<file path="src/rtl/fan_pwm_gen.sv">
`timescale 1ns/1ps
// Fan PWM generator: free-running period counter, mode-to-duty mapping and an
// optional per-period duty ramp. Duty only changes on the period wrap.
module fan_pwm_gen #(
    parameter int CNT_W     = 10,
    parameter int PERIOD    = 1000,
    parameter int LEVELS    = 4,
    parameter int MODE_W    = 2,
    parameter int RAMP_STEP = 111
) (
    input  logic              i_clk,
    input  logic              i_reset_n,
    input  logic              i_enable,
    input  logic [MODE_W-1:0] i_mode,
    output logic              o_pwm,
    output logic [CNT_W-1:0]  o_counter,
    output logic [CNT_W-1:0]  o_duty,
    output logic              o_period_end,
    output logic              o_busy
);

    localparam int                DUTY_STEP = (PERIOD - 1) / (LEVELS - 1);
    localparam logic [CNT_W-1:0]  LAST_CNT  = CNT_W'(PERIOD - 1);
    localparam logic [MODE_W-1:0] MAX_MODE  = MODE_W'(LEVELS - 1);
    localparam logic [CNT_W-1:0]  STEP_DUTY = CNT_W'(DUTY_STEP);
    localparam logic [CNT_W:0]    RAMP_W    = (CNT_W + 1)'(RAMP_STEP);

    logic [CNT_W-1:0]  counter;
    logic [CNT_W-1:0]  duty;
    logic [CNT_W-1:0]  target;
    logic [MODE_W-1:0] mode_clamped;
    logic [CNT_W-1:0]  new_target;
    logic [CNT_W-1:0]  next_duty;
    logic [CNT_W:0]    duty_up;
    logic [CNT_W:0]    duty_gap;

    // Ramp arithmetic is one bit wider so the step can never wrap past the target.
    always_comb begin
        mode_clamped = (i_mode > MAX_MODE) ? MAX_MODE : i_mode;
        new_target   = CNT_W'(mode_clamped) * STEP_DUTY;
        duty_up      = {1'b0, duty} + RAMP_W;
        duty_gap     = {1'b0, duty} - {1'b0, new_target};
        next_duty    = duty;
        if (RAMP_STEP == 0) begin
            next_duty = new_target;
        end else if (duty < new_target) begin
            next_duty = (duty_up > {1'b0, new_target}) ? new_target : duty_up[CNT_W-1:0];
        end else if (duty > new_target) begin
            next_duty = (duty_gap > RAMP_W) ? (duty - RAMP_W[CNT_W-1:0]) : new_target;
        end
    end

    // Disable clears everything, including on the boundary cycle.
    always_ff @(posedge i_clk) begin
        if (!i_reset_n || !i_enable) begin
            counter <= '0;
            duty    <= '0;
            target  <= '0;
        end else if (counter == LAST_CNT) begin
            counter <= '0;
            duty    <= next_duty;
            target  <= new_target;
        end else begin
            counter <= counter + 1'b1;
        end
    end

    assign o_counter    = counter;
    assign o_duty       = duty;
    assign o_pwm        = (counter < duty);
    assign o_period_end = (counter == LAST_CNT);
    assign o_busy       = (duty != target);

endmodule

</file>
<file path="config.mk">
export PLATFORM = asap7
export DESIGN_NAME = fan_pwm_gen
export DESIGN_NICKNAME = d
export VERILOG_FILES = /design/src/rtl/fan_pwm_gen.sv
export SDC_FILE = /design/constraint.sdc
export NUM_CORES = 1
export LEC_CHECK = 0
export BUFFER_PORTS_ARGS = -buffer_cell BUFx4_ASAP7_75t_R
export CAP_MARGIN = 20
export CORE_ASPECT_RATIO = 0.5
export CORE_MARGIN = 0.75
export CORE_UTILIZATION = 29
export CORNER = BC
export CTS_BUF_LIST = BUFx4_ASAP7_75t_R
export CTS_CLUSTER_DIAMETER = 20
export DETAILED_ROUTE_END_ITERATION = 12
export GPL_ROUTABILITY_DRIVEN = 0
export MAX_ROUTING_LAYER = M5
export PLACE_DENSITY_LB_ADDON = 0.08
export SLEW_MARGIN = 20
export SYNTH_ARGS = -nofsm -noshare
export SYNTH_HDL_FRONTEND = slang
export SYNTH_SLANG_ARGS = --single-unit
</file>
<file path="constraint.sdc">
# times in ps, capacitances in fF
create_clock -name i_clk -period 563 [get_ports i_clk]
set_input_delay 168.9 -clock i_clk [delete_from_list [all_inputs] [get_ports i_clk]]
set_output_delay 168.9 -clock i_clk [all_outputs]
set_load 0.5 [all_outputs]
</file>
==> impl_metrics.json, run 1 <==
{
  "cts.sinks": 25,
  "grt_overflow": 0,
  "vias": 3771,
  "die_x_um": 19.38,
  "fin_cells": 459,
  "grtUsagem4": 0.01239,
  "tightest_slew_ps": 103.8,
  "cts_setup_buffers": 0,
  "synth.cell_area_um2": 46.35,
  "clk_transition_reported_paths_ps": 19,
  "yosysTopAreaCell": "DFFHQNx1",
  "clockBufferDepth": 2,
  "status": "finished, final reports clean",
  "postRouteWirelength_mm": 1.272,
  "synth_cell_types": 54,
  "min_path_type": "register to register",
  "final_cell_mix": "NAND2x1 (31), BUFx4 (31), AND3x1 (29)",
  "holdWs_ps": 48.87,
  "drc": 0,
  "wl_m4_um": 92,
  "cellPowerDensity_nw_per_um2": 2803,
  "die-area_um2": 202.3,
  "grt_max_degree": 23,
  "ir_worst_vdd_mv": 0.9964,
  "cts-resized-gates": 0,
  "grt_pass1_vias": 3236,
  "fp.dieH_um": 10.44,
  "finalClockSkew_ps": 2.787,
  "rows": 32,
  "synth-seq-cells": 25,
  "final_cell_area_um2": 48.35,
  "tns_ps": 0,
  "dp_slack_ps": 63.41,
  "wire_per_inst_um": 2.771,
  "fin_util": 0.3140,
  "report.final.setup_viol": 0,
  "top_usage_layer": "M2",
  "cp_max_fo": 22,
  "required_ps": 604,
  "syn_avg_cell_area_um2": 0.1185,
  "critPathCaptureType": "register",
  "synth-main-ff-cell": "DFFHQNx1",
  "coreArea_um2": 154.0,
  "insertedDiodeCount": 0,
  "switchingPower_uw": 37.78,
  "maxCapViolations": 0,
  "synth.area.top_cells": "DFFHQNx1 (16%), XNOR2x2 (6.9%), NAND2x1 (5.9%)",
  "drive_above_1_share": 0.3949,
  "fillers": 735,
  "grtUsagem3": 0.1351,
  "async_flop_share": 0,
  "drt-m2-wl_um": 603,
  "yosysSeqAreaShare": 0.1573,
  "synth_fp_nets": 397,
  "nets": 402,
  "drtPass1Iterations": 4,
  "viasPerCell": 8.216,
  "wl_m3_um": 563,
  "pwr-share-comb": 0.224,
  "yosys_warnings": 1,
  "initial_utilization": 0.3010,
  "portBuffers": 27,
  "clock_latency_ps": 41,
  "cts_buffers": 3,
  "max_freq_mhz": 2185,
  "clkPwrFrac": 0.280,
  "cts_tree": "done",
  "holdPathStages": 2,
  "slew_viol_final": 0,
  "h-tree-depth": 1,
  "p_leak_nw": 34.50,
  "hold_viol_final": 0,
  "area_growth_pct": 4.309,
  "crit_type": "input port to register",
  "rsz0062_at_grt": "false",
  "io_pins": 28,
  "dp_hpwl_um": 946.1,
  "dr.first_iter.drc_count": 106,
  "power.internal_uw": 97.72,
  "worst_setup_path_start_kind": "input port",
  "total_power_uw": 135.5,
  "critPathArrivalTime_ps": 499,
  "cts_root_buf": "BUFx4",
  "dpl_cell_area_um2": 47.94,
  "postSynthCellCount": 391,
  "worstRegToRegCells": 13,
  "placed_cells": 455,
  "max_slew_margin": 0.6756,
  "hold_buffers": 0,
  "ant_nets": 0,
  "seqPwrFrac": 0.496,
  "post-route-period-util": 0.8130,
  "setup_ws_ps": 105.3,
  "grt_pass1_wl_mm": 1.902,
  "grt_util_all_layers": 0.09763,
  "swShare": 0.2788,
  "grt_util_m2": 0.2076,
  "synth_top_area_frac": 0.1573,
  "layout_min_cycle_time_ps": 457.7
}
-- registers in the layout, indices dropped and copies added, names as in the netlist --
register and flops:
o_counter 10, o_duty 10, target 5
-- path summary, 6_finish.rpt --
kind	slack, ps	from	to
min reg2reg	49	o_counter[8]$_SDFF_PP0_	o_counter[8]$_SDFF_PP0_
max	105	i_mode[0]	o_duty[2]$_SDFFE_PP0P_
min	49	o_counter[8]$_SDFF_PP0_	o_counter[8]$_SDFF_PP0_
max reg2reg	154	o_duty[6]$_SDFFE_PP0P_	o_duty[4]$_SDFFE_PP0P_
-- area by class of cell --
class	count	area, um2	area share
Clock buffer	4	0.4082	0.008444
Timing Repair Buffer	34	3.368	0.06966
Tap cell	64	1.866	0.03860
Multi-Input combinational cell	302	33.97	0.7027
Inverter	30	1.443	0.02986
Sequential cell	25	7.290	0.1508
-- cells by family after synthesis --
group                    synth area share
buffers and inverters              0.1098
AO/OA/AOI/OAI                      0.2592
XOR/XNOR                           0.1016
adder cells (fa/ha/maj)           0.02139
flip-flops                         0.1573
AND/OR/NAND/NOR                    0.3507
-- per-layer routing --
layer	up-vias	share of wire
M1	1407	-
M5	0	0.0094
M4	18	0.072
M6	0	0
M3	218	0.44
M7	-	0
M2	2128	0.47
-- cell usage after synthesis, types with 2 or more instances --
master    instances
OAI22x1           3
AND2x2           17
AO221x1           3
INVx1            22
BUFx3             5
NOR2x1           15
DFFHQNx1         25
OR2x2            10
INVx2             7
AND4x1           12
OA21x2           13
AND3x1           29
XNOR2x2          20
AO31x2            2
OAI21x1           7
NAND2x1          31
XOR2x2            5
BUFx6f            9
OR3x1            23
AOI21x1           4
OR4x1            11
OR5x1             6
AOI221x1          3
NOR3x1            5
AO21x1           21
XNOR2x1           2
XOR2x1            2
BUFx4f            6
NAND3x1           2
BUFx2            11
AO32x1            6
OR3x2             2
OA211x2          19
OA31x2            4
AOI211x1          5
MAJx2             6
-- worst max-delay path, stage by stage --
cell	delay, ps
BUFx4	30
INVx3	31
NAND2x1	29
OA21x2	22
AOI221x1	23
NAND2x1	20
XNOR2x2	26
OR4x2	51
OA211x2	43
OA211x2	22
AO21x2	17
-- power groups by stage --
stage	logic, mW	clock network (mW)	registers (mW)
global route	0.0316	0.0406	0.0671
floorplan	0.0281	0	0.0698
finish	0.0304	0.0380	0.0672
global placement	0.0304	0	0.0699
detailed placement	0.0302	0	0.0699
CTS	0.0303	0.0392	0.0672
Note: power is estimated with default switching activity, not from simulation.
==> run 2: changes to the inputs <==
clock period = 370 ps   (was 563 ps; I/O delays follow)
==> run 2 against run 1 <==
The run now ends with negative setup slack unresolved. Largest power group unchanged. Clock skew about the same. Count of clock-buffer cells in the layout decreased by 1. Wire length rose by 0.55%. Setup slack got worse by 110 ps. Critical path type is now register to primary output.
==> impl_metrics.json, run 2 (synthesis gave the netlist of run 1 again) <==
{
  "status": "finished, violations left",
  "violations": "negative setup slack",
  "cellPowerDensity_nw_per_um2": 3989,
  "drtPass1Iterations": 4,
  "final_cell_mix": "BUFx3 (57), NAND2x1 (31), AND3x1 (29), BUFx4 (29), DFFHQNx1 (25)",
  "cp_max_fo": 2,
  "portBuffers": 27,
  "endpoint": "o_pwm",
  "reg2reg_setup_slack_ps": 17,
  "grt_max_degree": 20,
  "die-area_um2": 202.3,
  "r2r-end": "o_duty[1]$_SDFFE_PP0P_",
  "area_growth_pct": 15.29,
  "wire_per_inst_um": 2.488,
  "cp-startpoint": "o_duty[0]$_SDFFE_PP0P_",
  "finalClockSkew_ps": 2.805,
  "dp_hpwl_mm": 1.001,
  "layout_commonest_cell": "BUFx3",
  "clk_transition_reported_paths_ps": 21,
  "grt_overflow": 0,
  "slowest_delay_ps": 44,
  "insertedDiodeCount": 0,
  "cts_buffers": 3,
  "grt_util_all_layers": 0.09831,
  "hold_buffers": 0,
  "post-route-period-util": 1.020,
  "wl_m3_um": 580,
  "postRouteWirelength_mm": 1.279,
  "drive_above_1_share": 0.4711,
  "dr.first_iter.drc_count": 79,
  "die_x_um": 19.38,
  "crit_family": "adder cells",
  "report.final.setup_viol": 1,
  "hold_viol_final": 0,
  "drc": 0,
  "h-tree-depth": 1,
  "rows": 32,
  "crit_path_cell_trace": "INVx2 > NAND2x1 > MAJx2 > MAJx2 > MAJx2 > MAJx2 > MAJx2 > MAJx2 > AO21x1 > AOI221x1 > BUFx4f",
  "vias": 3928,
  "crit_buf_inv": 2,
  "critPathArrivalTime_ps": 266,
  "grt_pass1_wl_mm": 1.914,
  "crit_type": "register to primary output",
  "clock_latency_ps": 41,
  "drt-m2-wl_um": 602,
  "io_pins": 28,
  "ant_nets": 0,
  "p_leak_nw": 40.67,
  "worstRegToRegCells": 14,
  "nets": 457,
  "fp.dieH_um": 10.44,
  "cts_root_buf": "BUFx4",
  "final_cell_area_um2": 53.44,
  "layout_min_cycle_time_ps": 377.3,
  "setup_ws_ps": -7.308,
  "maxCapViolations": 0,
  "dpl_cell_area_um2": 52.84,
  "wl_m4_um": 80,
  "max_freq_mhz": 2650,
  "cts_tree": "done",
  "total_power_uw": 213.1,
  "rsz0062_at_grt": "true",
  "regToRegStartpoint": "o_duty[1]$_SDFFE_PP0P_",
  "max_slew_margin": 0.7710,
  "ir_worst_vdd_mv": 1.281,
  "viasPerCell": 7.642,
  "clockBufferDepth": 2,
  "crit_cells": 11,
  "initial_utilization": 0.3010,
  "slew_viol_final": 0,
  "worst_setup_path_start_kind": "register",
  "required_ps": 259,
  "cp_slowest_cell": "DFFHQNx1",
  "cts.sinks": 25,
  "min_path_type": "register to register",
  "grt_pass1_vias": 3550,
  "critPathCaptureType": "primary output",
  "crit_path_frequent_cell": "MAJx2",
  "coreArea_um2": 154.0,
  "tightest_slew_ps": 73.28
}
[run 2: cell types whose count changed in the layout (fill, tap and decap cells not counted)]
| cell | previous run | this run |
|---|---|---|
| BUFx4 | 31 | 29 |
| BUFx4f | 0 | 1 |
| INVx2 | 7 | 9 |
| BUFx6f | 0 | 5 |
| INVx1 | 22 | 21 |
| BUFx3 | 7 | 57 |
[run 2: how the worst min path moves through the flow]
stage | end | from | depth (start not counted)
2_1_floorplan | o_counter[8]$_SDFF_PP0_ | o_counter[8]$_SDFF_PP0_ | 2
3_3_place_gp | o_counter[8]$_SDFF_PP0_ | o_counter[8]$_SDFF_PP0_ | 2
3_5_place_dp | o_counter[8]$_SDFF_PP0_ | o_counter[8]$_SDFF_PP0_ | 2
4_1_cts | o_counter[8]$_SDFF_PP0_ | o_counter[8]$_SDFF_PP0_ | 2
5_1_grt | o_counter[8]$_SDFF_PP0_ | o_counter[8]$_SDFF_PP0_ | 2
6_report | o_counter[8]$_SDFF_PP0_ | o_counter[8]$_SDFF_PP0_ | 2
[run 2: timing repair]
item / CTS / global route
setup buffers: 3 / 1
endpoints found under the setup margin: 1 / 1
gates resized for setup: 1 / 1
pin swaps: 1 / 0
[run 2: worst register-to-register path: cells and delay by family, from the launching register on]
kind	cells	stage delay [ps]
simple gates	5	91
compound gates	6	133
buf+inv	2	37
flops	1	49
fa+ha+maj	1	35
[run 2: through the flow]
stage	utilization	hold slack (ps)	setup slack, ps	TNS [ps]	instances
6_report	0.3471	49.48	-7.308	-7.308	514
5_1_grt	0.3471	51.82	-14.49	-14.49	514
4_1_cts	0.3473	49.25	-10.10	-10.10	514
3_5_place_dp	0.3432	48.71	-22.52	-156.8	507
3_3_place_gp	0.3432	48.67	-21.63	-157.2	507
2_1_floorplan	-	46.55	-0.2928	-0.2928	391
[run 2: report_power, final]
part,internal (mW),switching [mW]
Combinational,0.0303,0.0276
Sequential,0.101,0.000356
Clock,0.0206,0.0328
[run 2: per-layer routing]
layer | up-vias | GRT usage | share of wire
M7 | - | - | 0
M2 | 2198 | 0.2007 | 0.47
M4 | 19 | 0.01082 | 0.063
M1 | 1517 | - | -
M3 | 194 | 0.1435 | 0.45
M6 | 0 | - | 0
M5 | 0 | 0.009731 | 0.013
[run 2: cell type report]
cell class / instances / area, um2
timing repair buffer: 89 / 8.486
inverter: 30 / 1.458
tap: 64 / 1.866
sequential: 25 / 7.290
multi-input combinational: 302 / 33.97
clock buffer: 3 / 0.3062
fill: 775 / 100.5
clock inverter: 1 / 0.05832
==> run 3: changes to the inputs <==
CORE_UTILIZATION = 50   (was 29)
clock period = 410 ps   (was 370 ps; I/O delays follow)
==> run 3 against run 2 <==
The flow now finishes without violations. Wire length fell by 13%. Register-to-register slack improved by 20 ps. Clock power fell by 2%. Hold slack improved by 0.34 ps. Die area fell by 38%. Combinational power fell by 15%. Final area fell by 4.5%. Flip-flop and latch count did not move. Critical endpoint unchanged. Largest power group unchanged.
==> impl_metrics.json, run 3 (synthesis gave the netlist of run 1 again) <==
{
  "seqPwrFrac": 0.476,
  "report.final.setup_viol": 0,
  "grt_pass1_vias": 3442,
  "hold_viol_final": 0,
  "finalClockSkew_ps": 1.773,
  "switchingPower_uw": 53.36,
  "power.internal_uw": 140.4,
  "insertedDiodeCount": 0,
  "max_slew_margin": 0.7609,
  "critPathCaptureType": "primary output",
  "ir_worst_vdd_mv": 1.654,
  "viasPerCell": 8.029,
  "drc": 0,
  "h-tree-depth": 1,
  "required_ps": 287,
  "pwr-share-comb": 0.254,
  "clk_transition_reported_paths_ps": 20,
  "crit_type": "register to primary output",
  "dp_slack_ps": 5.017,
  "layout_min_cycle_time_ps": 399.1,
  "regArea_um2": 7.290,
  "fillers": 499,
  "grt_pass1_wl_mm": 1.732,
  "reg2reg_setup_slack_ps": 36,
  "cts-resized-gates": 0,
  "portBuffers": 27,
  "vias": 3822,
  "cts_tree": "done",
  "clock_latency_ps": 40,
  "cts_buffers": 3,
  "tns_ps": 0,
  "fp.dieH_um": 8.308,
  "cts_root_buf": "BUFx4",
  "die-area_um2": 125.6,
  "cp_max_fo": 7,
  "coreArea_um2": 88.18,
  "die_x_um": 15.12,
  "postRouteWirelength_mm": 1.110,
  "dp_hpwl_um": 858.5,
  "tightest_slew_ps": 76.50,
  "hold_buffers": 0,
  "cts_setup_buffers": 0,
  "post-route-period-util": 0.9734,
  "cellPowerDensity_nw_per_um2": 3800,
  "area_growth_pct": 10.07,
  "ant_nets": 0,
  "swShare": 0.2753,
  "status": "finished, final reports clean",
  "grt_overflow": 0,
  "initial_utilization": 0.5256,
  "critPathArrivalTime_ps": 276,
  "multi_input_area_um2": 33.97,
  "drive_above_1_share": 0.4439,
  "max_freq_mhz": 2506,
  "rsz0062_at_grt": "false",
  "p_leak_nw": 37.97,
  "min_path_type": "register to register",
  "grt_util_all_layers": 0.1414,
  "nets": 435,
  "wire_per_inst_um": 2.332,
  "grt_max_degree": 20,
  "dr.first_iter.drc_count": 108,
  "cts.sinks": 25,
  "rows": 24,
  "drtPass1Iterations": 4,
  "clockBufferDepth": 2,
  "setup_ws_ps": 10.92,
  "final_cell_mix": "BUFx3 (36), NAND2x1 (31), BUFx4 (31)",
  "slew_viol_final": 0,
  "clkPwrFrac": 0.270,
  "layout_commonest_cell": "BUFx3",
  "maxCapViolations": 0,
  "io_pins": 28,
  "worst_setup_path_start_kind": "register"
}
==> run 3: cell count changes in the layout (fill, tap and decap cells not counted), sizes merged <==
| cell | change |
|---|---|
| INV | -1 |
| BUF | -21 |
==> run 3: power groups by stage <==
stage                     combinational [mW]  clock (mW)  sequential [mW]
after CTS                             0.0490      0.0534           0.0922
after global placement                0.0487           0           0.0959
after floorplan                       0.0385           0           0.0959
after global routing                  0.0509      0.0552           0.0922
after detailed placement              0.0488           0           0.0959
final                                 0.0492      0.0524           0.0922
==> run 3: path summary, 6_finish.rpt <==
kind	from	to	cells past startpoint
setup / recovery	o_duty[1]$_SDFFE_PP0P_	o_pwm	9
hold / removal	o_counter[8]$_SDFF_PP0_	o_counter[8]$_SDFF_PP0_	2
setup reg to reg	o_duty[0]$_SDFFE_PP0P_	o_duty[1]$_SDFFE_PP0P_	14
hold reg to reg	o_counter[8]$_SDFF_PP0_	o_counter[8]$_SDFF_PP0_	2
==> run 3: cell type report <==
type / count / share of cell area
multi-input cells: 302 / 0.6659
flip-flops and latches: 25 / 0.1429
clock buffers: 4 / 0.008002
well taps: 48 / 0.02744
repair buffers: 67 / 0.1272
inverters: 30 / 0.02858
==> run 3: per-layer routing <==
layer | routed length (um) | vias to the layer above | global-route usage
M1 | - | 1470 | -
M2 | 450 | 2075 | 0.2739
M3 | 521 | 256 | 0.2190
M4 | 123 | 21 | 0.01802
M5 | 15 | 0 | 0.01078
M6 | 0 | 0 | -
M7 | 0 | - | -
==> run 3: through the flow <==
step	cell area (um2)	hold WS [ps]	std cells	utilization	power [mW]
3_3_place_gp	50.59	48.41	472	0.5737	0.1446
3_5_place_dp	50.59	48.69	472	0.5737	0.1447
6_report	51.02	49.81	476	0.5785	0.1938
2_1_floorplan	46.35	46.55	391	-	0.1344
5_1_grt	51.02	51.90	476	0.5785	0.1983
4_1_cts	51.00	49.22	476	0.5784	0.1946
==> run 3: worst max-delay path: stages (launching register included) <==
cell and delay, ps:
DFFHQNx1 59, MAJx2 31, MAJx2 20, MAJx2 20, MAJx2 20, MAJx2 20, MAJx2 19, AO21x1 17
AOI221x1 10, BUFx4 19
